The PDK used here is ASAP7 with modified .lib files: the timing, capacitance and power values were changed, while the .lef, .gds and wire RC files are unchanged. All results below are for the modified .lib, and differ from what the original PDK gives.

<file path="config.mk">
export PLATFORM = asap7
export DESIGN_NAME = multicycle_control
export DESIGN_NICKNAME = d
export VERILOG_FILES = /design/src/rtl/mips_pkg.sv /design/src/rtl/multicycle_control.sv
export SDC_FILE = /design/constraint.sdc
export NUM_CORES = 1
export LEC_CHECK = 0
export BUFFER_PORTS_ARGS = -buffer_cell BUFx2_ASAP7_75t_R
export CAP_MARGIN = 20
export CORE_UTILIZATION = 28
export CORNER = TC
export DETAILED_ROUTE_END_ITERATION = 10
export SKIP_CTS_REPAIR_TIMING = 1
export SLEW_MARGIN = 15
export SYNTH_ARGS = -nofsm -noshare
export SYNTH_HDL_FRONTEND = slang
export SYNTH_SLANG_ARGS = --single-unit
export TC_NLDM_LIB_FILES = /design/modified/asap7sc7p5t_AO_RVT_TT_nldm_211120.lib /design/modified/asap7sc7p5t_INVBUF_RVT_TT_nldm_220122.lib /design/modified/asap7sc7p5t_OA_RVT_TT_nldm_211120.lib /design/modified/asap7sc7p5t_SIMPLE_RVT_TT_nldm_211120.lib /design/modified/asap7sc7p5t_SEQ_RVT_TT_nldm_220123.lib
</file>
<file path="constraint.sdc">
# times in ps, capacitances in fF
create_clock -name clk -period 506 [get_ports clk]
set_input_delay 25.3 -clock clk [delete_from_list [all_inputs] [get_ports clk]]
set_output_delay 25.3 -clock clk [all_outputs]
set_load 5 [all_outputs]
</file>
<file path="src/rtl/mips_pkg.sv">
// mips_pkg: opcodes, FSM state encodings and datapath mux codes for the multi-cycle MIPS control.
// MC_ILLEGAL_TRAP_EN adds the S_TRAP state.
package mips_pkg;
  localparam int OPCODE_W = 6;
  localparam int STATE_W  = 4;
  localparam logic [5:0] OP_RTYPE = 6'h00;
  localparam logic [5:0] OP_JUMP  = 6'h02;
  localparam logic [5:0] OP_BEQ   = 6'h04;
  localparam logic [5:0] OP_BNE   = 6'h05;
  localparam logic [5:0] OP_ADDI  = 6'h08;
  localparam logic [5:0] OP_LW    = 6'h23;
  localparam logic [5:0] OP_SW    = 6'h2B;
  localparam logic [1:0] ALU_ADD   = 2'b00;
  localparam logic [1:0] ALU_SUB   = 2'b01;
  localparam logic [1:0] ALU_FUNCT = 2'b10;
  localparam logic [1:0] SRCB_B    = 2'b00;
  localparam logic [1:0] SRCB_4    = 2'b01;
  localparam logic [1:0] SRCB_IMM  = 2'b10;
  localparam logic [1:0] SRCB_BR   = 2'b11;
  localparam logic [1:0] PCS_ALU    = 2'b00;
  localparam logic [1:0] PCS_ALUOUT = 2'b01;
  localparam logic [1:0] PCS_JUMP   = 2'b10;
  typedef enum logic [STATE_W-1:0] {
    S_RESET     = 4'd0,
    S_FETCH     = 4'd1,
    S_DECODE    = 4'd2,
    S_R_EXEC    = 4'd3,
    S_R_WB      = 4'd4,
    S_ADDI_EXEC = 4'd5,
    S_ADDI_WB   = 4'd6,
    S_MEM_ADDR  = 4'd7,
    S_MEM_READ  = 4'd8,
    S_MEM_WB    = 4'd9,
    S_MEM_WRITE = 4'd10,
    S_BRANCH    = 4'd11,
`ifdef MC_ILLEGAL_TRAP_EN
    S_JUMP      = 4'd12,
    S_TRAP      = 4'd13
`else
    S_JUMP      = 4'd12
`endif
  } state_e;
endpackage

</file>
<file path="src/rtl/multicycle_control.sv">
// multicycle_control: multi-cycle MIPS control FSM sequencing the shared datapath, stalling on mem_ready.
// MC_ILLEGAL_TRAP_EN: unknown opcodes lock into S_TRAP instead of retiring as a NOP.
module multicycle_control
  import mips_pkg::*;
#(
  parameter int OPCODE_W = 6
) (
  input  logic                clk,
  input  logic                rst_n,
  input  logic [OPCODE_W-1:0] opcode,
  input  logic                mem_ready,
  output logic                pcWrite,
  output logic                pcWriteCond,
  output logic                branchNe,
  output logic                iorD,
  output logic                memRead,
  output logic                memWrite,
  output logic                irWrite,
  output logic                memToReg,
  output logic                regDest,
  output logic                regWrite,
  output logic                aluSrcA,
  output logic [1:0]          aluSrcB,
  output logic [1:0]          aluOp,
  output logic [1:0]          pcSource,
  output logic                instr_done,
  output logic                trap
);
  state_e state_q, state_d;
  logic   illegal;
  assign illegal = !(opcode inside {OP_RTYPE, OP_ADDI, OP_LW, OP_SW, OP_BEQ, OP_BNE, OP_JUMP});
  always_ff @(posedge clk or negedge rst_n)
    if (!rst_n) state_q <= S_RESET;
    else        state_q <= state_d;
  always_comb begin
    state_d = state_q;
    case (state_q)
      S_RESET:     state_d = S_FETCH;
      S_FETCH:     state_d = mem_ready ? S_DECODE : S_FETCH;
      S_DECODE:
        case (opcode)
          OP_RTYPE:      state_d = S_R_EXEC;
          OP_ADDI:       state_d = S_ADDI_EXEC;
          OP_LW, OP_SW:  state_d = S_MEM_ADDR;
          OP_BEQ, OP_BNE: state_d = S_BRANCH;
          OP_JUMP:       state_d = S_JUMP;
`ifdef MC_ILLEGAL_TRAP_EN
          default:       state_d = S_TRAP;
`else
          default:       state_d = S_FETCH;
`endif
        endcase
      S_R_EXEC:    state_d = S_R_WB;
      S_ADDI_EXEC: state_d = S_ADDI_WB;
      S_MEM_ADDR:  state_d = (opcode == OP_SW) ? S_MEM_WRITE : S_MEM_READ;
      S_MEM_READ:  state_d = mem_ready ? S_MEM_WB : S_MEM_READ;
      S_MEM_WRITE: state_d = mem_ready ? S_FETCH : S_MEM_WRITE;
      S_R_WB, S_ADDI_WB, S_MEM_WB, S_BRANCH, S_JUMP: state_d = S_FETCH;
`ifdef MC_ILLEGAL_TRAP_EN
      S_TRAP:      state_d = S_TRAP;
`endif
      default:     state_d = S_RESET;
    endcase
  end
  // S_RESET and any unlisted state fall through with every strobe low
  always_comb begin
    pcWrite     = 1'b0;
    pcWriteCond = 1'b0;
    branchNe    = 1'b0;
    iorD        = 1'b0;
    memRead     = 1'b0;
    memWrite    = 1'b0;
    irWrite     = 1'b0;
    memToReg    = 1'b0;
    regDest     = 1'b0;
    regWrite    = 1'b0;
    aluSrcA     = 1'b0;
    aluSrcB     = SRCB_B;
    aluOp       = ALU_ADD;
    pcSource    = PCS_ALU;
    instr_done  = 1'b0;
    case (state_q)
      S_FETCH: begin
        memRead = 1'b1;
        aluSrcB = SRCB_4;
        irWrite = mem_ready;
        pcWrite = mem_ready;
      end
      S_DECODE: begin
        aluSrcB = SRCB_BR;
`ifndef MC_ILLEGAL_TRAP_EN
        instr_done = illegal;
`endif
      end
      S_R_EXEC: begin
        aluSrcA = 1'b1;
        aluOp   = ALU_FUNCT;
      end
      S_R_WB: begin
        regDest    = 1'b1;
        regWrite   = 1'b1;
        instr_done = 1'b1;
      end
      S_ADDI_EXEC, S_MEM_ADDR: begin
        aluSrcA = 1'b1;
        aluSrcB = SRCB_IMM;
      end
      S_ADDI_WB: begin
        regWrite   = 1'b1;
        instr_done = 1'b1;
      end
      S_MEM_READ: begin
        memRead = 1'b1;
        iorD    = 1'b1;
      end
      S_MEM_WB: begin
        memToReg   = 1'b1;
        regWrite   = 1'b1;
        instr_done = 1'b1;
      end
      S_MEM_WRITE: begin
        memWrite   = 1'b1;
        iorD       = 1'b1;
        instr_done = mem_ready;
      end
      S_BRANCH: begin
        aluSrcA     = 1'b1;
        aluOp       = ALU_SUB;
        pcWriteCond = 1'b1;
        pcSource    = PCS_ALUOUT;
        branchNe    = (opcode == OP_BNE);
        instr_done  = 1'b1;
      end
      S_JUMP: begin
        pcWrite    = 1'b1;
        pcSource   = PCS_JUMP;
        instr_done = 1'b1;
      end
      default: ;
    endcase
  end
`ifdef MC_ILLEGAL_TRAP_EN
  assign trap = (state_q == S_TRAP);
`else
  assign trap = 1'b0;
`endif
endmodule
</file>
<file path="asap7_excerpts/config.mk">
# From asap7/config.mk (excerpt)
# A value set with ?= is a default, which the design's own settings replace.
export DONT_USE_CELLS          = *x1p*_ASAP7* *xp*_ASAP7*
export DONT_USE_CELLS          += SDF* ICG*
export IO_PLACER_H             ?= M4
export IO_PLACER_V             ?= M5
export MIN_ROUTING_LAYER       ?= M2
export MIN_CLK_ROUTING_LAYER   ?= M4
export MAX_ROUTING_LAYER       ?= M7
</file>
<file path="asap7_excerpts/tech.lef">
# From asap7/lef/asap7_tech_1x_201209.lef (excerpt)
LAYER M2
  TYPE ROUTING ;
  DIRECTION HORIZONTAL ;
  WIDTH 0.018 ;
  PITCH 0.045 0.036 ;
END M2
LAYER M3
  TYPE ROUTING ;
  DIRECTION VERTICAL ;
  PITCH 0.036 ;
  WIDTH 0.018 ;
END M3
LAYER M4
  TYPE ROUTING ;
  DIRECTION HORIZONTAL ;
  PITCH 0.048 ;
  WIDTH 0.024 ;
END M4
LAYER M5
  TYPE ROUTING ;
  DIRECTION VERTICAL ;
  PITCH 0.048 ;
  WIDTH 0.024 ;
END M5
LAYER M6
  TYPE ROUTING ;
  DIRECTION HORIZONTAL ;
  PITCH 0.064 ;
  WIDTH 0.032 ;
END M6
LAYER M7
  TYPE ROUTING ;
  DIRECTION VERTICAL ;
  PITCH 0.064 ;
  WIDTH 0.032 ;
  TYPE ROUTING ;
  DIRECTION VERTICAL ;
END M7
# From asap7/lef/asap7sc7p5t_28_R_1x_220121a.lef (excerpt)
SITE asap7sc7p5t
  CLASS CORE ;
  SIZE 0.054 BY 0.270 ;
END asap7sc7p5t
</file>
<file path="asap7_excerpts/setRC.tcl">
# From asap7/setRC.tcl (excerpt)
# kohm/um and fF/um, for estimates until the routed wires are extracted.
set_layer_rc -layer M2 -resistance 4.62311E-02 -capacitance 1.84542E-01
set_layer_rc -layer M3 -resistance 3.63251E-02 -capacitance 1.53955E-01
set_layer_rc -layer M4 -resistance 2.03083E-02 -capacitance 1.89434E-01
set_layer_rc -layer M5 -resistance 1.93005E-02 -capacitance 1.71593E-01
set_layer_rc -layer M6 -resistance 1.18619E-02 -capacitance 1.76146E-01
set_layer_rc -layer M7 -resistance 1.25311E-02 -capacitance 1.47030E-01
set_wire_rc -signal -resistance 3.23151E-02 -capacitance 1.73323E-01
set_wire_rc -clock -resistance 5.13971E-02 -capacitance 1.44549E-01
</file>
<file path="asap7_excerpts/modified/cells.lib">
/* modified .lib (not the original values) */
/* An excerpt, not the whole library; the values are the modified ones that the flow read. Cells:
   for some kinds of gate, the type with the most total area after synthesis of the first run. Some
   cells of the worst setup path after layout of the first run are included. Delay tables are given
   for some arcs of that path, cut to the rows and columns near its slews and loads. Further tables
   are examples, with their first few index points only. All files have the units and conditions of
   the first. Other cells, attributes and tables are omitted. */
/* /design/modified/asap7sc7p5t_AO_RVT_TT_nldm_211120.lib (modified) */
library (asap7sc7p5t_AO_RVT_TT_nldm_211120) {
  delay_model : table_lookup;
  capacitive_load_unit (1,ff);
  leakage_power_unit : "1pW";
  time_unit : "1ps";
  voltage_unit : "1V";
  input_threshold_pct_fall : 50;
  input_threshold_pct_rise : 50;
  nom_voltage : 0.7;
  output_threshold_pct_fall : 50;
  output_threshold_pct_rise : 50;
  slew_lower_threshold_pct_fall : 10;
  slew_lower_threshold_pct_rise : 10;
  slew_upper_threshold_pct_fall : 90;
  slew_upper_threshold_pct_rise : 90;
  lu_table_template (delay_template_7x7_x1) {
    variable_1 : input_net_transition;
    variable_2 : total_output_net_capacitance;
  }
  power_lut_template (power_template_7x7_x1) {
    variable_1 : input_transition_time;
    variable_2 : total_output_net_capacitance;
  }
  cell (AO21x1_ASAP7_75t_R) {
    area : 0.08748;
    leakage_power () {
      value : 112.84;
    }
    pin (Y) {
      direction : output;
      function : "(A1 * A2) + (B)";
      max_capacitance : 46.08;
      timing () {
        related_pin : "A1";
        timing_sense : positive_unate;
        timing_type : combinational;
        cell_rise (delay_template_7x7_x1) {
          index_1 ("5, 10");
          index_2 ("0.72, 1.44, 2.88");
          values ( \
            "17.6699, 21.1381, 27.4401", \
            "18.844, 22.3105, 28.6067" \
          );
        }
      }
      internal_power () {
        related_pin : "B";
        when : "(!A1 * !A2)";
        rise_power (power_template_7x7_x1) {
          index_1 ("5, 10, 20");
          index_2 ("0.72, 1.44");
          values ( \
            "0.113201, 0.117741", \
            "0.108541, 0.112825", \
            "0.103976, 0.107587" \
          );
        }
      }
    }
    pin (A1) {
      direction : input;
      capacitance : 0.522663;
    }
    pin (A2) {
      direction : input;
      capacitance : 0.535819;
    }
    pin (B) {
      direction : input;
      capacitance : 0.536493;
    }
  }
}
/* /design/modified/asap7sc7p5t_INVBUF_RVT_TT_nldm_220122.lib (modified) */
library (asap7sc7p5t_INVBUF_RVT_TT_nldm_211120) {
  lu_table_template (delay_template_7x7_x1) {
    variable_1 : input_net_transition;
    variable_2 : total_output_net_capacitance;
  }
  cell (BUFx2_ASAP7_75t_R) {
    area : 0.0729;
    leakage_power () {
      value : 68.213;
    }
    pin (Y) {
      direction : output;
      function : "A";
      max_capacitance : 92.16;
      timing () {
        related_pin : "A";
        timing_sense : positive_unate;
        timing_type : combinational;
        cell_rise (delay_template_7x7_x1) {
          index_1 ("5, 10, 20");
          index_2 ("2.88, 5.76");
          values ( \
            "25.0035, 32.3806", \
            "27.1124, 34.6247", \
            "31.1283, 38.4728" \
          );
        }
      }
    }
    pin (A) {
      direction : input;
      capacitance : 0.539622;
    }
  }
  cell (INVx1_ASAP7_75t_R) {
    area : 0.04374;
    leakage_power () {
      value : 35.2996;
    }
    pin (Y) {
      direction : output;
      function : "!A";
      max_capacitance : 46.08;
      timing () {
        related_pin : "A";
        timing_sense : negative_unate;
        timing_type : combinational;
        cell_rise (delay_template_7x7_x1) {
          index_1 ("80, 160, 320");
          index_2 ("1.44, 2.88, 5.76");
          values ( \
            "30.9356, 42.6148, 59.7516", \
            "42.1352, 58.3671, 82.2479", \
            "57.2469, 79.4849, 113.137" \
          );
        }
      }
    }
    pin (A) {
      direction : input;
      capacitance : 0.669522;
    }
  }
}
/* /design/modified/asap7sc7p5t_OA_RVT_TT_nldm_211120.lib (modified) */
library (asap7sc7p5t_OA_RVT_TT_nldm_211120) {
  lu_table_template (delay_template_7x7_x1) {
    variable_1 : input_net_transition;
    variable_2 : total_output_net_capacitance;
  }
  cell (OA211x2_ASAP7_75t_R) {
    area : 0.11664;
    leakage_power () {
      value : 104.574;
    }
    pin (Y) {
      direction : output;
      function : "(A1 * B * C) + (A2 * B * C)";
      max_capacitance : 92.16;
      timing () {
        related_pin : "A1";
        timing_sense : positive_unate;
        timing_type : combinational;
        cell_rise (delay_template_7x7_x1) {
          index_1 ("5, 10");
          index_2 ("1.44, 2.88");
          values ( \
            "21.8813, 25.3636", \
            "23.0533, 26.54" \
          );
        }
      }
    }
    pin (A1) {
      direction : input;
      capacitance : 0.654043;
    }
    pin (A2) {
      direction : input;
      capacitance : 0.692657;
    }
    pin (B) {
      direction : input;
      capacitance : 0.527708;
    }
    pin (C) {
      direction : input;
      capacitance : 0.541968;
    }
  }
}
/* /design/modified/asap7sc7p5t_SIMPLE_RVT_TT_nldm_211120.lib (modified) */
library (asap7sc7p5t_SIMPLE_RVT_TT_nldm_211120) {
  lu_table_template (delay_template_7x7_x1) {
    variable_1 : input_net_transition;
    variable_2 : total_output_net_capacitance;
  }
  power_lut_template (power_template_7x7_x1) {
    variable_1 : input_transition_time;
    variable_2 : total_output_net_capacitance;
  }
  cell (AND2x2_ASAP7_75t_R) {
    area : 0.08748;
    leakage_power () {
      value : 155.777;
    }
    pin (Y) {
      direction : output;
      function : "(A * B)";
      max_capacitance : 92.16;
      internal_power () {
        related_pin : "B";
        rise_power (power_template_7x7_x1) {
          index_1 ("5, 10, 20");
          index_2 ("1.44, 2.88, 5.76");
          values ( \
            "0.232879, 0.243422, 0.254218", \
            "0.228381, 0.238808, 0.249851", \
            "0.220279, 0.22633, 0.235961" \
          );
        }
      }
    }
    pin (A) {
      direction : input;
      capacitance : 0.608991;
    }
    pin (B) {
      direction : input;
      capacitance : 0.663166;
    }
  }
  cell (AND4x1_ASAP7_75t_R) {
    area : 0.10206;
    pin (Y) {
      direction : output;
      function : "(A * B * C * D)";
      max_capacitance : 46.08;
      timing () {
        related_pin : "D";
        timing_sense : positive_unate;
        timing_type : combinational;
        cell_rise (delay_template_7x7_x1) {
          index_1 ("20, 40");
          index_2 ("0.72, 1.44");
          values ( \
            "42.9542, 48.5195", \
            "46.4393, 52.0782" \
          );
        }
      }
    }
    pin (A) {
      direction : input;
      capacitance : 0.749221;
    }
    pin (B) {
      direction : input;
      capacitance : 0.696176;
    }
    pin (C) {
      direction : input;
      capacitance : 0.692123;
    }
    pin (D) {
      direction : input;
      capacitance : 0.715402;
    }
  }
  cell (NAND2x1_ASAP7_75t_R) {
    area : 0.08748;
    leakage_power () {
      value : 87.5861;
    }
    pin (Y) {
      direction : output;
      function : "(!A) + (!B)";
      max_capacitance : 46.08;
      timing () {
        related_pin : "A";
        timing_sense : negative_unate;
        timing_type : combinational;
        cell_rise (delay_template_7x7_x1) {
          index_1 ("5, 10");
          index_2 ("0.72, 1.44");
          values ( \
            "9.23562, 11.8738", \
            "10.7623, 13.4871" \
          );
        }
      }
    }
    pin (A) {
      direction : input;
      capacitance : 1.19812;
    }
    pin (B) {
      direction : input;
      capacitance : 1.1983;
    }
  }
  cell (NOR2x1_ASAP7_75t_R) {
    area : 0.08748;
    leakage_power () {
      value : 84.5247;
    }
    pin (Y) {
      direction : output;
      function : "(!A * !B)";
      max_capacitance : 46.08;
      timing () {
        related_pin : "A";
        timing_sense : negative_unate;
        timing_type : combinational;
        cell_rise (delay_template_7x7_x1) {
          index_1 ("5, 10, 20");
          index_2 ("0.72, 1.44, 2.88");
          values ( \
            "6.83716, 8.90402, 12.9758", \
            "7.94484, 10.028, 14.1209", \
            "9.70351, 12.0216, 16.1364" \
          );
        }
      }
    }
    pin (A) {
      direction : input;
      capacitance : 1.24169;
    }
    pin (B) {
      direction : input;
      capacitance : 1.2613;
    }
  }
  cell (OR2x2_ASAP7_75t_R) {
    area : 0.08748;
    pin (Y) {
      direction : output;
      function : "(A) + (B)";
      max_capacitance : 92.16;
      timing () {
        related_pin : "A";
        timing_sense : positive_unate;
        timing_type : combinational;
        cell_rise (delay_template_7x7_x1) {
          index_1 ("20, 40, 80");
          index_2 ("1.44, 2.88");
          values ( \
            "28.4098, 32.4319", \
            "35.5101, 39.5776", \
            "45.2849, 49.4925" \
          );
        }
      }
    }
    pin (A) {
      direction : input;
      capacitance : 0.557389;
    }
    pin (B) {
      direction : input;
      capacitance : 0.57284;
    }
  }
  cell (OR4x1_ASAP7_75t_R) {
    area : 0.10206;
    leakage_power () {
      value : 48.8548;
    }
    pin (Y) {
      direction : output;
      function : "(A) + (B) + (C) + (D)";
      max_capacitance : 46.08;
    }
    pin (A) {
      direction : input;
      capacitance : 0.655793;
    }
    pin (B) {
      direction : input;
      capacitance : 0.60704;
    }
    pin (C) {
      direction : input;
      capacitance : 0.602555;
    }
    pin (D) {
      direction : input;
      capacitance : 0.623955;
    }
  }
  cell (TIEHIx1_ASAP7_75t_R) {
    area : 0.04374;
    leakage_power () {
      value : 0.438416;
    }
    pin (H) {
      direction : output;
      function : "1";
    }
  }
  cell (XOR2x2_ASAP7_75t_R) {
    area : 0.16038;
    leakage_power () {
      value : 119.647;
    }
    pin (Y) {
      direction : output;
      function : "(A * !B) + (!A * B)";
      max_capacitance : 92.16;
      timing () {
        related_pin : "A";
        timing_sense : positive_unate;
        timing_type : combinational;
        when : "!B";
        cell_rise (delay_template_7x7_x1) {
          index_1 ("5, 10");
          index_2 ("1.44, 2.88");
          values ( \
            "25.757, 30.1253", \
            "27.1058, 31.4711" \
          );
        }
      }
    }
    pin (A) {
      direction : input;
      capacitance : 1.02213;
    }
    pin (B) {
      direction : input;
      capacitance : 1.07895;
    }
  }
}
/* /design/modified/asap7sc7p5t_SEQ_RVT_TT_nldm_220123.lib (modified) */
library (asap7sc7p5t_SEQ_RVT_TT_nldm_220123) {
  lu_table_template (delay_template_7x7) {
    variable_1 : input_net_transition;
    variable_2 : total_output_net_capacitance;
  }
  power_lut_template (passive_power_template_7x1) {
    variable_1 : input_transition_time;
  }
  cell (DFFASRHQNx1_ASAP7_75t_R) {
    area : 0.37908;
    leakage_power () {
      value : 245.272;
    }
    pin (QN) {
      direction : output;
      function : "IQN";
      max_capacitance : 46.08;
      timing () {
        related_pin : "CLK";
        timing_sense : non_unate;
        timing_type : rising_edge;
        cell_fall (delay_template_7x7) {
          index_1 ("5, 10, 20");
          index_2 ("5.76, 11.52, 23.04");
          values ( \
            "99.1937, 125.78, 173.476", \
            "101.321, 127.913, 175.603", \
            "105.457, 132.052, 179.744" \
          );
        }
      }
    }
    pin (CLK) {
      direction : input;
      capacitance : 0.50456;
      internal_power () {
        when : "(!D * !RESETN * !SETN * !QN)";
        rise_power (passive_power_template_7x1) {
          index_1 ("5, 10");
          values ( \
            "0.435233, 0.430496" \
          );
        }
      }
    }
    pin (D) {
      direction : input;
      capacitance : 0.61223;
    }
    pin (RESETN) {
      direction : input;
      capacitance : 0.806371;
    }
    pin (SETN) {
      direction : input;
      capacitance : 1.1766;
    }
    ff (IQN,IQNN) {
      clear : "!SETN";
      clocked_on : "CLK";
      next_state : "!D";
      preset : "!RESETN";
    }
  }
}
</file>
The following results are with the modified .lib, not the original.
Word-level counts from Yosys, hierarchy flattened
Index checks and enable logic that the tools add are counted.
{"block": "totals", "register_bits": 4, "inputBits": 9, "out_inout_bits": 19}
{"block": "classes", "eq_ne": 18, "mux": 21, "n_reduce_logical": 13}
{"cell": "$pmux 4 s8", "n": 1}
{"cell": "$eq 4x4->1 const B", "n": 5}
{"cell": "$pmux 4 s5", "n": 1}
{"cell": "$eq 4x3->1 const B", "n": 4}
{"cell": "$eq 6x3->1 const B", "n": 2}
{"cell": "$eq 6x6->1 const B", "n": 2}
{"cell": "$mux 1", "n": 11}
{"cell": "$reduce_or 2->1", "n": 5}
{"cell": "$eq 4x2->1 const B", "n": 2}
{"cell": "$pmux 2 s2", "n": 2}
{"cell": "$reduce_bool 7->1", "n": 1}
{"cell": "$eq 6x2->1 const B", "n": 1}
{"cell": "$eq 6x4->1 const B", "n": 1}
{"cell": "$logic_not 6->1", "n": 1}
{"cell": "$pmux 2 s3", "n": 1}
{"cell": "$reduce_or 6->1", "n": 1}
{"cell": "$reduce_or 5->1", "n": 1}
{"cell": "$eq 4x1->1 const B", "n": 1}
{"cell": "$logic_not 4->1", "n": 1}
{"cell": "$mux 2", "n": 2}
{"cell": "$mux 4", "n": 1}
{"cell": "$reduce_or 4->1", "n": 1}
{"cell": "$pmux 1 s3", "n": 1}
{"cell": "$reduce_or 3->1", "n": 1}
{"cell": "other kinds (2)", "n": 2}

Logic depth before layout (Yosys ltp)
Gate-level depths: netlist of the first run.
{"block": "logic_depth", "word_depth": 4, "ltp_mapped": 5}

Least setup slack after synthesis of the first run
No wires, ideal clock.
{"block": "synth_path", "kind": "register to output", "from": "register state_q[0]", "to": "output branchNe", "arrival_time_ps": 305.5, "slack_ps": 175.2, "path_stages_with_launch": 5, "path_buffers": 1, "cell_sequence": "DFFASRHQNx1 BUFx3 NOR2x1 AND3x1 AND4x1"}
{"block": "synth_between", "elab_chain_len": 2}
{"item": "start, declared", "line": "multicycle_control.sv:29", "text": "state_e state_q, state_d;"}
{"item": "start signal, assigned", "line": "multicycle_control.sv:34", "text": "else state_q <= state_d;"}
{"item": "$eq 4x4->1", "line": "multicycle_control.sv:82", "text": "case (state_q)"}
{"item": "$mux 1", "line": "multicycle_control.sv:82"}
{"item": "end, declared", "line": "multicycle_control.sv:14", "text": "output logic branchNe,"}
Every way passes these cells.

Worst setup path after layout of the first run
{"block": "layout_path", "from": "register state_q[0]", "to": "output pcWrite"}
{"block": "layout_between", "elab_chain_len": 2, "elab_cells_between_ends": 3, "classes_between": "2 x eq/ne; 1 x mux"}
{"item": "$eq 4x4->1 / $eq 4x1->1 (equally long branches)", "line": "multicycle_control.sv:82"}
{"item": "$pmux 1 s2 (*)", "line": "multicycle_control.sv:82"}
{"item": "end, declared", "line": "multicycle_control.sv:12", "text": "output logic pcWrite,"}
Mark *: on every way between the ends. The rest lies on a longest branch, timed or not.

The excerpt's cells in the synthesized netlist of the first run
{"cell_type": "DFFASRHQNx1", "n": 4, "total_area_um2": 1.516}
{"cell_type": "AND2x2", "n": 10, "total_area_um2": 0.875}
{"cell_type": "AND4x1", "n": 8, "total_area_um2": 0.816}
{"cell_type": "AO21x1", "n": 7, "total_area_um2": 0.612}
{"cell_type": "OR4x1", "n": 5, "total_area_um2": 0.510}
{"cell_type": "OA211x2", "n": 4, "total_area_um2": 0.467}
{"cell_type": "BUFx2", "n": 6, "total_area_um2": 0.437}
{"cell_type": "INVx1", "n": 8, "total_area_um2": 0.350}
{"cell_type": "NOR2x1", "n": 4, "total_area_um2": 0.350}
{"cell_type": "XOR2x2", "n": 2, "total_area_um2": 0.321}
{"cell_type": "NAND2x1", "n": 2, "total_area_um2": 0.175}
{"cell_type": "OR2x2", "n": 1, "total_area_um2": 0.087}
{"cell_type": "TIEHIx1", "n": 1, "total_area_um2": 0.044}
{"cell_type": "types not in the excerpt (13)", "n": 23, "total_area_um2": 2.508}
{"cell_type": "all cells", "n": 85, "total_area_um2": 9.069}

Worst setup path after layout of the first run, arc by arc
Loads are pin plus wire capacitance. Wire resistance can move a delay away from a plain table lookup.
{"block": "layout_launch", "kind": "register to output", "launch_clk_at_ps": 41.8}
{"cell_type": "DFFASRHQNx1", "arc": "CLK->QN", "edge_in_out": "rise->fall", "wire_delay_in_ps": 0.0, "in_slew_ps": 11.3, "fanout": 14, "output_load_fF": 12.15, "arc_delay_ps": 130.4}
{"cell_type": "INVx1", "arc": "A->Y", "edge_in_out": "fall->rise", "wire_delay_in_ps": 1.6, "in_slew_ps": 123.9, "fanout": 3, "output_load_fF": 2.19, "arc_delay_ps": 44.5}
{"cell_type": "AND2x2", "arc": "B->Y", "edge_in_out": "rise->rise", "wire_delay_in_ps": 0.1, "in_slew_ps": 53.2, "fanout": 5, "output_load_fF": 3.66, "arc_delay_ps": 49.2}
{"cell_type": "AND4x1", "arc": "D->Y", "edge_in_out": "rise->rise", "wire_delay_in_ps": 0.3, "in_slew_ps": 31.2, "fanout": 2, "output_load_fF": 1.13, "arc_delay_ps": 48.1}
{"cell_type": "OR2x2", "arc": "A->Y", "edge_in_out": "rise->rise", "wire_delay_in_ps": 0.0, "in_slew_ps": 25.0, "fanout": 1, "output_load_fF": 0.59, "arc_delay_ps": 27.8}
{"cell_type": "BUFx2", "arc": "A->Y", "edge_in_out": "rise->rise", "wire_delay_in_ps": 0.0, "in_slew_ps": 9.3, "fanout": 1, "output_load_fF": 5.13, "arc_delay_ps": 32.5}
{"block": "layout_path_end", "arrival_time_ps": 376.7, "t_required_ps": 480.7, "slack_ps": 104.0}

The following results are with the modified .lib, not the original.
==> summary.md, run 1 <==
| Metric | Value |
|---|---|
| YS warnings | 1 |
| Avg Inst Size Synth | about 0.11 sq um |
| CP Data Arrival Time | between 300 and 400 ps |
| Max cap viols | 0 |
| Endpoints failing setup | 0 |
| Outcome | finished, final reports clean |
| Filler cells | about 170 |
| Reg-to-reg slack, setup | about 190 ps |
| Capturing point of the worst reg2reg path | state_q[0] |
| Asr flop ratio synth | 1.00 |
| Critical Path End | pcWrite |
| Synth Flop Type | DFFASRHQNx1 |
| Worst setup SP type | flip-flop |
| Clock transition at the registers of the reported paths | ~12 ps |
| DP HPWL | between 150 and 200 microns |
| Share of cells above drive strength 1 | 0.477 |
| Initial DRT Pass Iterations | 2 |
| Placed Area | between 10 and 15 sq um |
| Starting Density | 0.299 |
| Die Span X | roughly 7.7 microns |
| First-pass GRT wire length | 353 microns |
| Input/output buffers | 26 |
| Reg2Reg Depth | 4 |
| Clock Tree Root | BUFx2 |
| Power Dens Cells | between 10000 and 15000 mW/mm^2 |
| Most flops, register | state_q |
| H-tree depth | 1 |
| Crit path max fanout | 14 |
| Pins Over Slew Limit | 0 |
| Crit path kind | reg2out |
| Clock Sink Count | 4 |
| Worst setup path start | state_q[0] |
| Via-to-Cell Ratio | ~5.8 |
| Die ar. | just under 60 sq um |
| Tightest Pin Transition | between 100 and 150 ps |
| CTS tree | built |
| Synthesized area | 9.07 sq um |
| Largest net degree at the start of global routing | 15 |
| Area Growth Syn to Fin | 31.2% |
| Multi-input logic area | 6.14 sq um |
| Largest regs | state_q: 4 flops |
| CP endpoint kind | output port |
| Clock Latency Late Sink | roughly 42 ps |
| Die Y-Extent | just under 8 microns |
| Largest area contributor in the synthesized netlist | DFFASRHQNx1 |
| Antenna cells | 0 |
| WP data required | around 480 ps |
| Vias in the first global route | about 810 |
| Part of the cycle the worst path needs | 0.794 |
| Synth top area share | 0.167 |
| Sequential Area | 1.52 sq um |
| All-Layer GR Usage | 0.0462 |
| Clock Path Buffers | 2 |
| Maximum vdd ir drop | 5.39 mV |
| Final Hold Viols | 0 |
| Flops & latches, synth | 4 |
| Final Skew | between 1.5 and 2 ps |
| Sequential share of the synthesized area | 0.167 |
| WL/cell | about 1.4 microns |
| Via count | 870 |
| Antenna viol nets, final | 0 |
| Design area | ~12 sq um |
| I/O Pins | 28 |
| Inserted Clock Buffers | 3 |
| Max FFs per register | 4 |
| # rows | 20 |
| Power Total | ~160 uW |
| Post-route minimum period | about 400 ps |
| Core area | 30.3 sq um |
| Worst slew margin | 0.537 |
| Syn Inst Count | 85 |
| Grt total ovfl | 0 |
| Pre-CTS WS | between 150 and 200 ps |
| Fmax | around 2.5 GHz |
| Total negative slack | 0 ps |
| Layout Nets | 122 |
| Iter 0 DRT Violations | 41 |
| Worst R2R Start | state_q[0] |
| Worst Hold Class | in2async |
| Routed WL | roughly 210 microns |
| Cell variety after synth | 26 |
| Placer Congestion | between 0.4 and 0.5 |
| Area contributors post-synth | DFFASRHQNx1, AND2x2, AND4x1 |
| # DRC | 0 |
| LEAKAGE | between 7 and 8 nW |
| Worst hold slack | roughly 11 ps |
| Final worst slack | approximately 100 ps |
| RSZ-0062 raised after global routing | no |
[cell type report]
class	instances	area share
tap	40	0.0980
timing repair buffer	30	0.186
inverter	9	0.0355
multi-input combinational	60	0.516
clock buffer	3	0.0184
tie	5	0.0184
sequential	4	0.127
[synthesized netlist by cell type (2+ instances only)]
library cell / number
AND2x2: 10
AND3x1: 6
AND4x1: 8
AO21x1: 7
AO221x1: 2
BUFx2: 6
BUFx3: 2
BUFx6f: 2
DFFASRHQNx1: 4
INVx1: 8
NAND2x1: 2
NOR2x1: 4
OA211x2: 4
OAI21x1: 2
OR3x1: 2
OR4x1: 5
XOR2x2: 2
[worst max-delay path, cell delays in order (launching register included)]
cell         delay (ps)
DFFASRHQNx1         130
INVx1                44
AND2x2               49
AND4x1               48
OR2x2                28
BUFx2                32
[cells in the final DEF (no fill, tap or decap), drive strengths merged]
master and instances:
BUF 33, AND2 10, AND4 9, INV 9, AO21 7, AND3 6, OR4 5, NOR2 4
OA211 4, DFFASRHQN 4, TIEHI 4, XOR2 2, AO221 2, OR3 2, NAND2 2, OAI21 2
AO22 1, AOI21 1, AO222 1, NOR3 1, OR2 1, TIELO 1
[report_power, final]
group          internal (mW)  switching, mW  total (mW)
Combinational         0.0587         0.0600       0.119
Clock                0.00747        0.00352      0.0110
Sequential            0.0224         0.0100      0.0324
Total                 0.0886         0.0736       0.162
[cell families after synthesis]
| logic type | Yosys count | share of synthesized area |
|---|---|---|
| buffers and inverters | 19 | 0.146 |
| AOI/OAI and AO/OA | 18 | 0.223 |
| and+or+nand+nor | 40 | 0.418 |
| DFF | 4 | 0.167 |
| other | 2 | 0.00965 |
| xor gates and xnor gates | 2 | 0.0354 |
[worst min-delay path by stage]
stage,start,endpoint,slack (ps),cells past startpoint
final,rst_n,state_q[2],11,3
after global routing,rst_n,state_q[2],11,3
after CTS,rst_n,state_q[3],-28,1
after detailed placement,rst_n,state_q[3],19,1
after global placement,rst_n,state_q[3],19,1
after floorplan,rst_n,state_q[0],-0.7,0
[layer usage]
metal / vias up / track usage / routed length (microns)
M1: 348 / - / -
M2: 441 / 0.0979 / 77
M3: 65 / 0.0905 / 102
M4: 16 / 0.0177 / 24
M5: 0 / 0.0188 / 9
M6: 0 / 0 / 0
M7: - / 0 / 0
[stage by stage]
| step | std cells | utilization |
|---|---|---|
| after floorplan | 88 | - |
| after detailed placement | 146 | 0.380 |
| after CTS | 149 | 0.388 |
| after global placement | 146 | 0.380 |
| after global routing | 151 | 0.392 |
| final | 151 | 0.392 |
No activity file was read; power rests on OpenSTA's default activity.
==> run 2: changes to the inputs <==
==> constraint.sdc (replaced) <==
# times in ps, capacitances in fF
create_clock -name clk -period 380 [get_ports clk]
set_input_delay 19 -clock clk [delete_from_list [all_inputs] [get_ports clk]]
set_output_delay 19 -clock clk [all_outputs]
set_load 5 [all_outputs]
The following results are with the modified .lib, not the original.
==> run 2 against run 1 <==
Compared with the run above:
- first-iteration DRC count down 27%
- power rose by 37%
- critical path depth down 1
- highest routed layer unchanged
==> summary.md, run 2 (synthesis gave the netlist of run 1 again) <==
| Metric | Value |
|---|---|
| Die Y-Extent | 7.69 microns |
| DP HPWL | between 150 and 200 microns |
| P_int | around 120 uW |
| Most flops, register | state_q |
| Commonest non-fill, non-tap cell in the layout | BUFx2 |
| Clock Path Buffers | 2 |
| Die Span X | 7.69 microns |
| Antenna cells | 0 |
| Via-to-Cell Ratio | approximately 5.8 |
| Pins Over Slew Limit | 0 |
| Placed Cells | 148 |
| Routed WL | 224 microns |
| # rows | 20 |
| Share of cells above drive strength 1 | 0.487 |
| Power Total | between 200 and 250 uW |
| CP Data Arrival Time | about 330 ps |
| Worst Hold Class | in2async |
| I/O Pins | 28 |
| Clock transition at the registers of the reported paths | between 10 and 15 ps |
| All-Layer GR Usage | 0.0489 |
| Part of the cycle the worst path needs | 0.912 |
| Crit path max fanout | 8 |
| Final Skew | ~2 ps |
| Crit path kind | reg2out |
| Clock Tree Root | BUFx2 |
| Antenna viol nets, final | 0 |
| Max FFs per register | 4 |
| LEAKAGE | 7.41 nW |
| Worst setup SP type | flip-flop |
| Tightest Pin Transition | roughly 79 ps |
| Die ar. | 59.2 sq um |
| Power Dens Cells | 18400 mW/mm^2 |
| Via count | approximately 890 |
| Sequential power share | 0.157 |
| Largest regs | state_q: 4 flops |
| Fmax | 2.88 GHz |
| Inserted Clock Buffers | 3 |
| RSZ-0062 raised after global routing | no |
| WP data required | approximately 360 ps |
| Most used routing layer in global routing | M2 |
| Max cap viols | 0 |
| GRT M2 Usage | 0.104 |
| Starting Density | 0.299 |
| Endpoints failing setup | 0 |
| Vias in the first global route | 840 |
| CTS tree | built |
| GR Util M4 | 0.0163 |
| # DRC | 0 |
| Comb power frac | 0.775 |
| Largest net degree at the start of global routing | 14 |
| Grt total ovfl | 0 |
| Post-route minimum period | ~350 ps |
| Placer Congestion | 0.461 |
| Worst slew margin | 0.753 |
| Layout Nets | ~120 |
| H-tree depth | 1 |
| Clock Latency Late Sink | between 40 and 50 ps |
| Final Non-Filler Cells | 153 |
| CP endpoint kind | output port |
| Clock Sink Count | 4 |
| M3 Use GR | 0.0974 |
| Outcome | finished, final reports clean |
| Input/output buffers | 26 |
| WL/cell | 1.46 microns |
| Final Hold Viols | 0 |
| Clock power frac | 0.068 |
| Total negative slack | 0 ps |
| First-pass GRT wire length | roughly 370 microns |
| Iter 0 DRT Violations | 30 |
| Maximum vdd ir drop | 8.94 mV |
| Core area | between 30 and 40 sq um |
| Initial DRT Pass Iterations | 3 |
| Net Sw Frac | 0.449 |
| Filler cells | approximately 180 |
| Sw Pwr | a little under 100 uW |
| Area Growth Syn to Fin | 33.1% |
| Most frequent cells in the layout | BUFx2, AND2x2, AND4x1, INVx1, AO21x1 |
-- run 2: changes by cell type in the layout (fill, tap and decap cells not counted) --
cell and delta:
BUFx3 +2
-- run 2: path summary, 6_finish.rpt --
| check | depth (start not counted) | startpoint | slack [ps] | to |
|---|---|---|---|---|
| setup / recovery | 4 | state_q[2] | 33 | branchNe |
| hold / removal | 3 | rst_n | 4 | state_q[1] |
| setup reg to reg | 5 | state_q[0] | 97 | state_q[0] |
| hold reg to reg | 3 | state_q[3] | 127 | state_q[0] |
| max in group asynchronous | 3 | rst_n | 358 | state_q[0] |
| min in group clk | 3 | mem_ready | 24 | state_q[3] |
-- run 2: power by group through the flow --
| stage | clock [mW] | sequential [mW] | combinational, mW |
|---|---|---|---|
| 6_report | 0.0150 | 0.0348 | 0.172 |
| 5_1_grt | 0.0161 | 0.0352 | 0.178 |
| 2_1_floorplan | 0 | 0.0351 | 0.138 |
| 3_3_place_gp | 0 | 0.0352 | 0.172 |
| 3_5_place_dp | 0 | 0.0353 | 0.172 |
| 4_1_cts | 0.0152 | 0.0348 | 0.172 |
-- run 2: worst max-delay path: stages (launching register included) --
cell         delay, ps
DFFASRHQNx1        100
BUFx3               49
AND3x1              51
AND4x1              47
BUFx2               37
-- run 2: stage by stage --
| stage | util | hold slack, ps | instance area, sq um | worst slack (ps) |
|---|---|---|---|---|
| 6_report | 0.398 | 4.38 | 12.1 | 33.3 |
| 5_1_grt | 0.398 | 4.17 | 12.1 | 19.2 |
| 4_1_cts | 0.393 | -35.2 | 11.9 | 31.0 |
| 3_5_place_dp | 0.386 | 13.1 | 11.7 | 81.0 |
| 3_3_place_gp | 0.386 | 12.9 | 11.7 | 82.7 |
| 2_1_floorplan | - | -7.03 | 9.20 | 55.5 |
-- run 2: layout make-up --
cell class / instances / area [sq um] / share of cell area
multi-input cells: 60 / 6.14 / 0.508
well taps: 40 / 1.17 / 0.0966
clock buffers: 3 / 0.219 / 0.0181
flip-flops and latches: 4 / 1.52 / 0.126
repair buffers: 32 / 2.39 / 0.198
inverters: 9 / 0.423 / 0.0350
tie cells: 5 / 0.219 / 0.0181
-- run 2: metal layers --
layer	routed length, microns	up-vias	part of all wire
M2	82	460	0.37
M1	-	352	-
M3	106	62	0.47
M4	24	19	0.11
M6	0	0	0
M7	0	-	0
M5	11	0	0.049
==> run 3: changes to the inputs <==
--- a/config.mk
+++ b/config.mk
@@ -7,9 +7,12 @@
 export LEC_CHECK = 0
 export BUFFER_PORTS_ARGS = -buffer_cell BUFx2_ASAP7_75t_R
 export CAP_MARGIN = 20
+export CELL_PAD_IN_SITES_DETAIL_PLACEMENT = 0
+export CELL_PAD_IN_SITES_GLOBAL_PLACEMENT = 1
 export CORE_UTILIZATION = 28
 export CORNER = TC
 export DETAILED_ROUTE_END_ITERATION = 10
+export PLACE_DENSITY_LB_ADDON = 0.1
 export SKIP_CTS_REPAIR_TIMING = 1
 export SLEW_MARGIN = 15
 export SYNTH_ARGS = -nofsm -noshare
The following results are with the modified .lib, not the original.
==> run 3 against run 2 <==
Compared with the run above:
- routed wire length is 11% higher
- hold slack worse by 1.1 ps
- flip-flop and latch count stayed put
- count of clock-buffer cells in the layout stayed put
- combinational power hardly changed
- core utilization stayed put
- global-route usage is 0.60 points higher
- final area stayed put
- critical path type unchanged
==> summary.md, run 3 (synthesis gave the netlist of run 1 again) <==
| Metric | Value |
|---|---|
| Outcome | finished, final reports clean |
| M2 WL | a little over 100 microns |
| Final Skew | around 1.7 ps |
| Via-to-Cell Ratio | around 6 |
| Max FFs per register | 4 |
| Via count | roughly 900 |
| Commonest non-fill, non-tap cell in the layout | BUFx2 |
| WP data required | between 300 and 400 ps |
| Endpoints failing setup | 0 |
| Die ar. | slightly below 60 sq um |
| Largest regs | state_q: 4 flops |
| Vias in the first global route | 906 |
| First-pass GRT wire length | between 400 and 500 microns |
| Die Span X | just under 8 microns |
| Iter 0 DRT Violations | 18 |
| Design area | about 12 sq um |
| H-tree depth | 1 |
| Clock transition at the registers of the reported paths | ~13 ps |
| Crit path kind | reg2out |
| Layout Nets | 124 |
| Routed WL | about 250 microns |
| CP endpoint kind | output port |
| Placer Congestion | around 0.46 |
| Tightest Pin Transition | just under 80 ps |
| Placed Cells | roughly 150 |
| Input/output buffers | 26 |
| LEAKAGE | between 7 and 8 nW |
| WL/cell | 1.62 microns |
| Fmax | between 2 and 3 GHz |
| Most flops, register | state_q |
| Grt total ovfl | 0 |
| Core area | 30.3 sq um |
| Total negative slack | 0 ps |
| Worst Hold Class | in2async |
| Pins Over Slew Limit | 0 |
| Area Growth Syn to Fin | 33.1% |
| Clock Tree Root | BUFx2 |
| Final Non-Filler Cells | 153 |
| Starting Density | 0.299 |
| Clock Path Buffers | 2 |
| WL M3 | between 100 and 150 microns |
| Die Y-Extent | ~7.7 microns |
| Worst setup SP type | flip-flop |
| Worst slew margin | 0.755 |
| Layout Utilization | 0.398 |
| Clock Sink Count | 4 |
| I/O Pins | 28 |
| Initial DRT Pass Iterations | 2 |
| DP HPWL | 189 microns |
| RSZ-0062 raised after global routing | no |
| Post-route minimum period | around 350 ps |
| CP Data Arrival Time | approximately 330 ps |
| WL M4 | ~19 microns |
| Crit path max fanout | 11 |
| Clock Latency Late Sink | 43 ps |
| Maximum vdd ir drop | approximately 8.2 mV |
| Antenna cells | 0 |
| Share of cells above drive strength 1 | 0.487 |
| Max cap viols | 0 |
| Placed Area | around 12 sq um |
| # rows | 20 |
| Inserted Clock Buffers | 3 |
| # DRC | 0 |
| Antenna viol nets, final | 0 |
| Power Dens Cells | 18500 mW/mm^2 |
| CTS tree | built |
| Most frequent cells in the layout | BUFx2, AND2x2, AND4x1, INVx1, AO21x1 |
| Part of the cycle the worst path needs | 0.927 |
| All-Layer GR Usage | 0.0549 |
| Filler cells | 193 |
| Power Total | 223 uW |
| Largest net degree at the start of global routing | 13 |
| Final Hold Viols | 0 |
run 3: cell counts in the layout (fill, tap and decap cells not counted):
No cell type changed its count.
run 3: path summary, 6_finish.rpt:
check / from / end / slack, ps / cells after the start
min: rst_n / state_q[2] / 3 / 3
max in group asynchronous: rst_n / state_q[3] / 359 / 3
max reg2reg: state_q[0] / state_q[0] / 86 / 5
min in group clk: mem_ready / state_q[3] / 23 / 3
max: state_q[2] / instr_done / 28 / 5
min reg2reg: state_q[0] / state_q[3] / 113 / 2
run 3: stage by stage:
step,hold WS [ps],worst slack (ps)
after floorplan,-7.03,55.5
after global placement,12.4,75.8
after detailed placement,12.4,81.8
after CTS,-36.8,28.4
after global routing,2.69,17.1
final,3.30,27.8
run 3: area by class of cell:
cell class,instances,area (sq um),share of cell area
clock buffers,3,0.219,0.0181
inverters,9,0.423,0.0350
multi-input cells,60,6.14,0.508
flip-flops and latches,4,1.52,0.126
well taps,40,1.17,0.0966
tie cells,5,0.219,0.0181
repair buffers,32,2.39,0.198
run 3: routing by layer:
layer,vias up,part of all wire,GRT usage
M6,0,0,0
M4,19,0.077,0.0170
M3,52,0.44,0.101
M7,-,0,0
M2,481,0.41,0.124
M1,352,-,-
M5,0,0.060,0.0267
run 3: worst max-delay path: stages (launching register included):
cell,delay (ps)
DFFASRHQNx1,89
BUFx3,49
AND4x1,56
AND2x2,32
AO221x1,27
BUFx2,34
run 3: power by group:
group	internal (mW)	switching, mW
Combinational	0.0825	0.0885
Clock	0.00998	0.00543
Sequential	0.0297	0.00657
Total	0.122	0.101
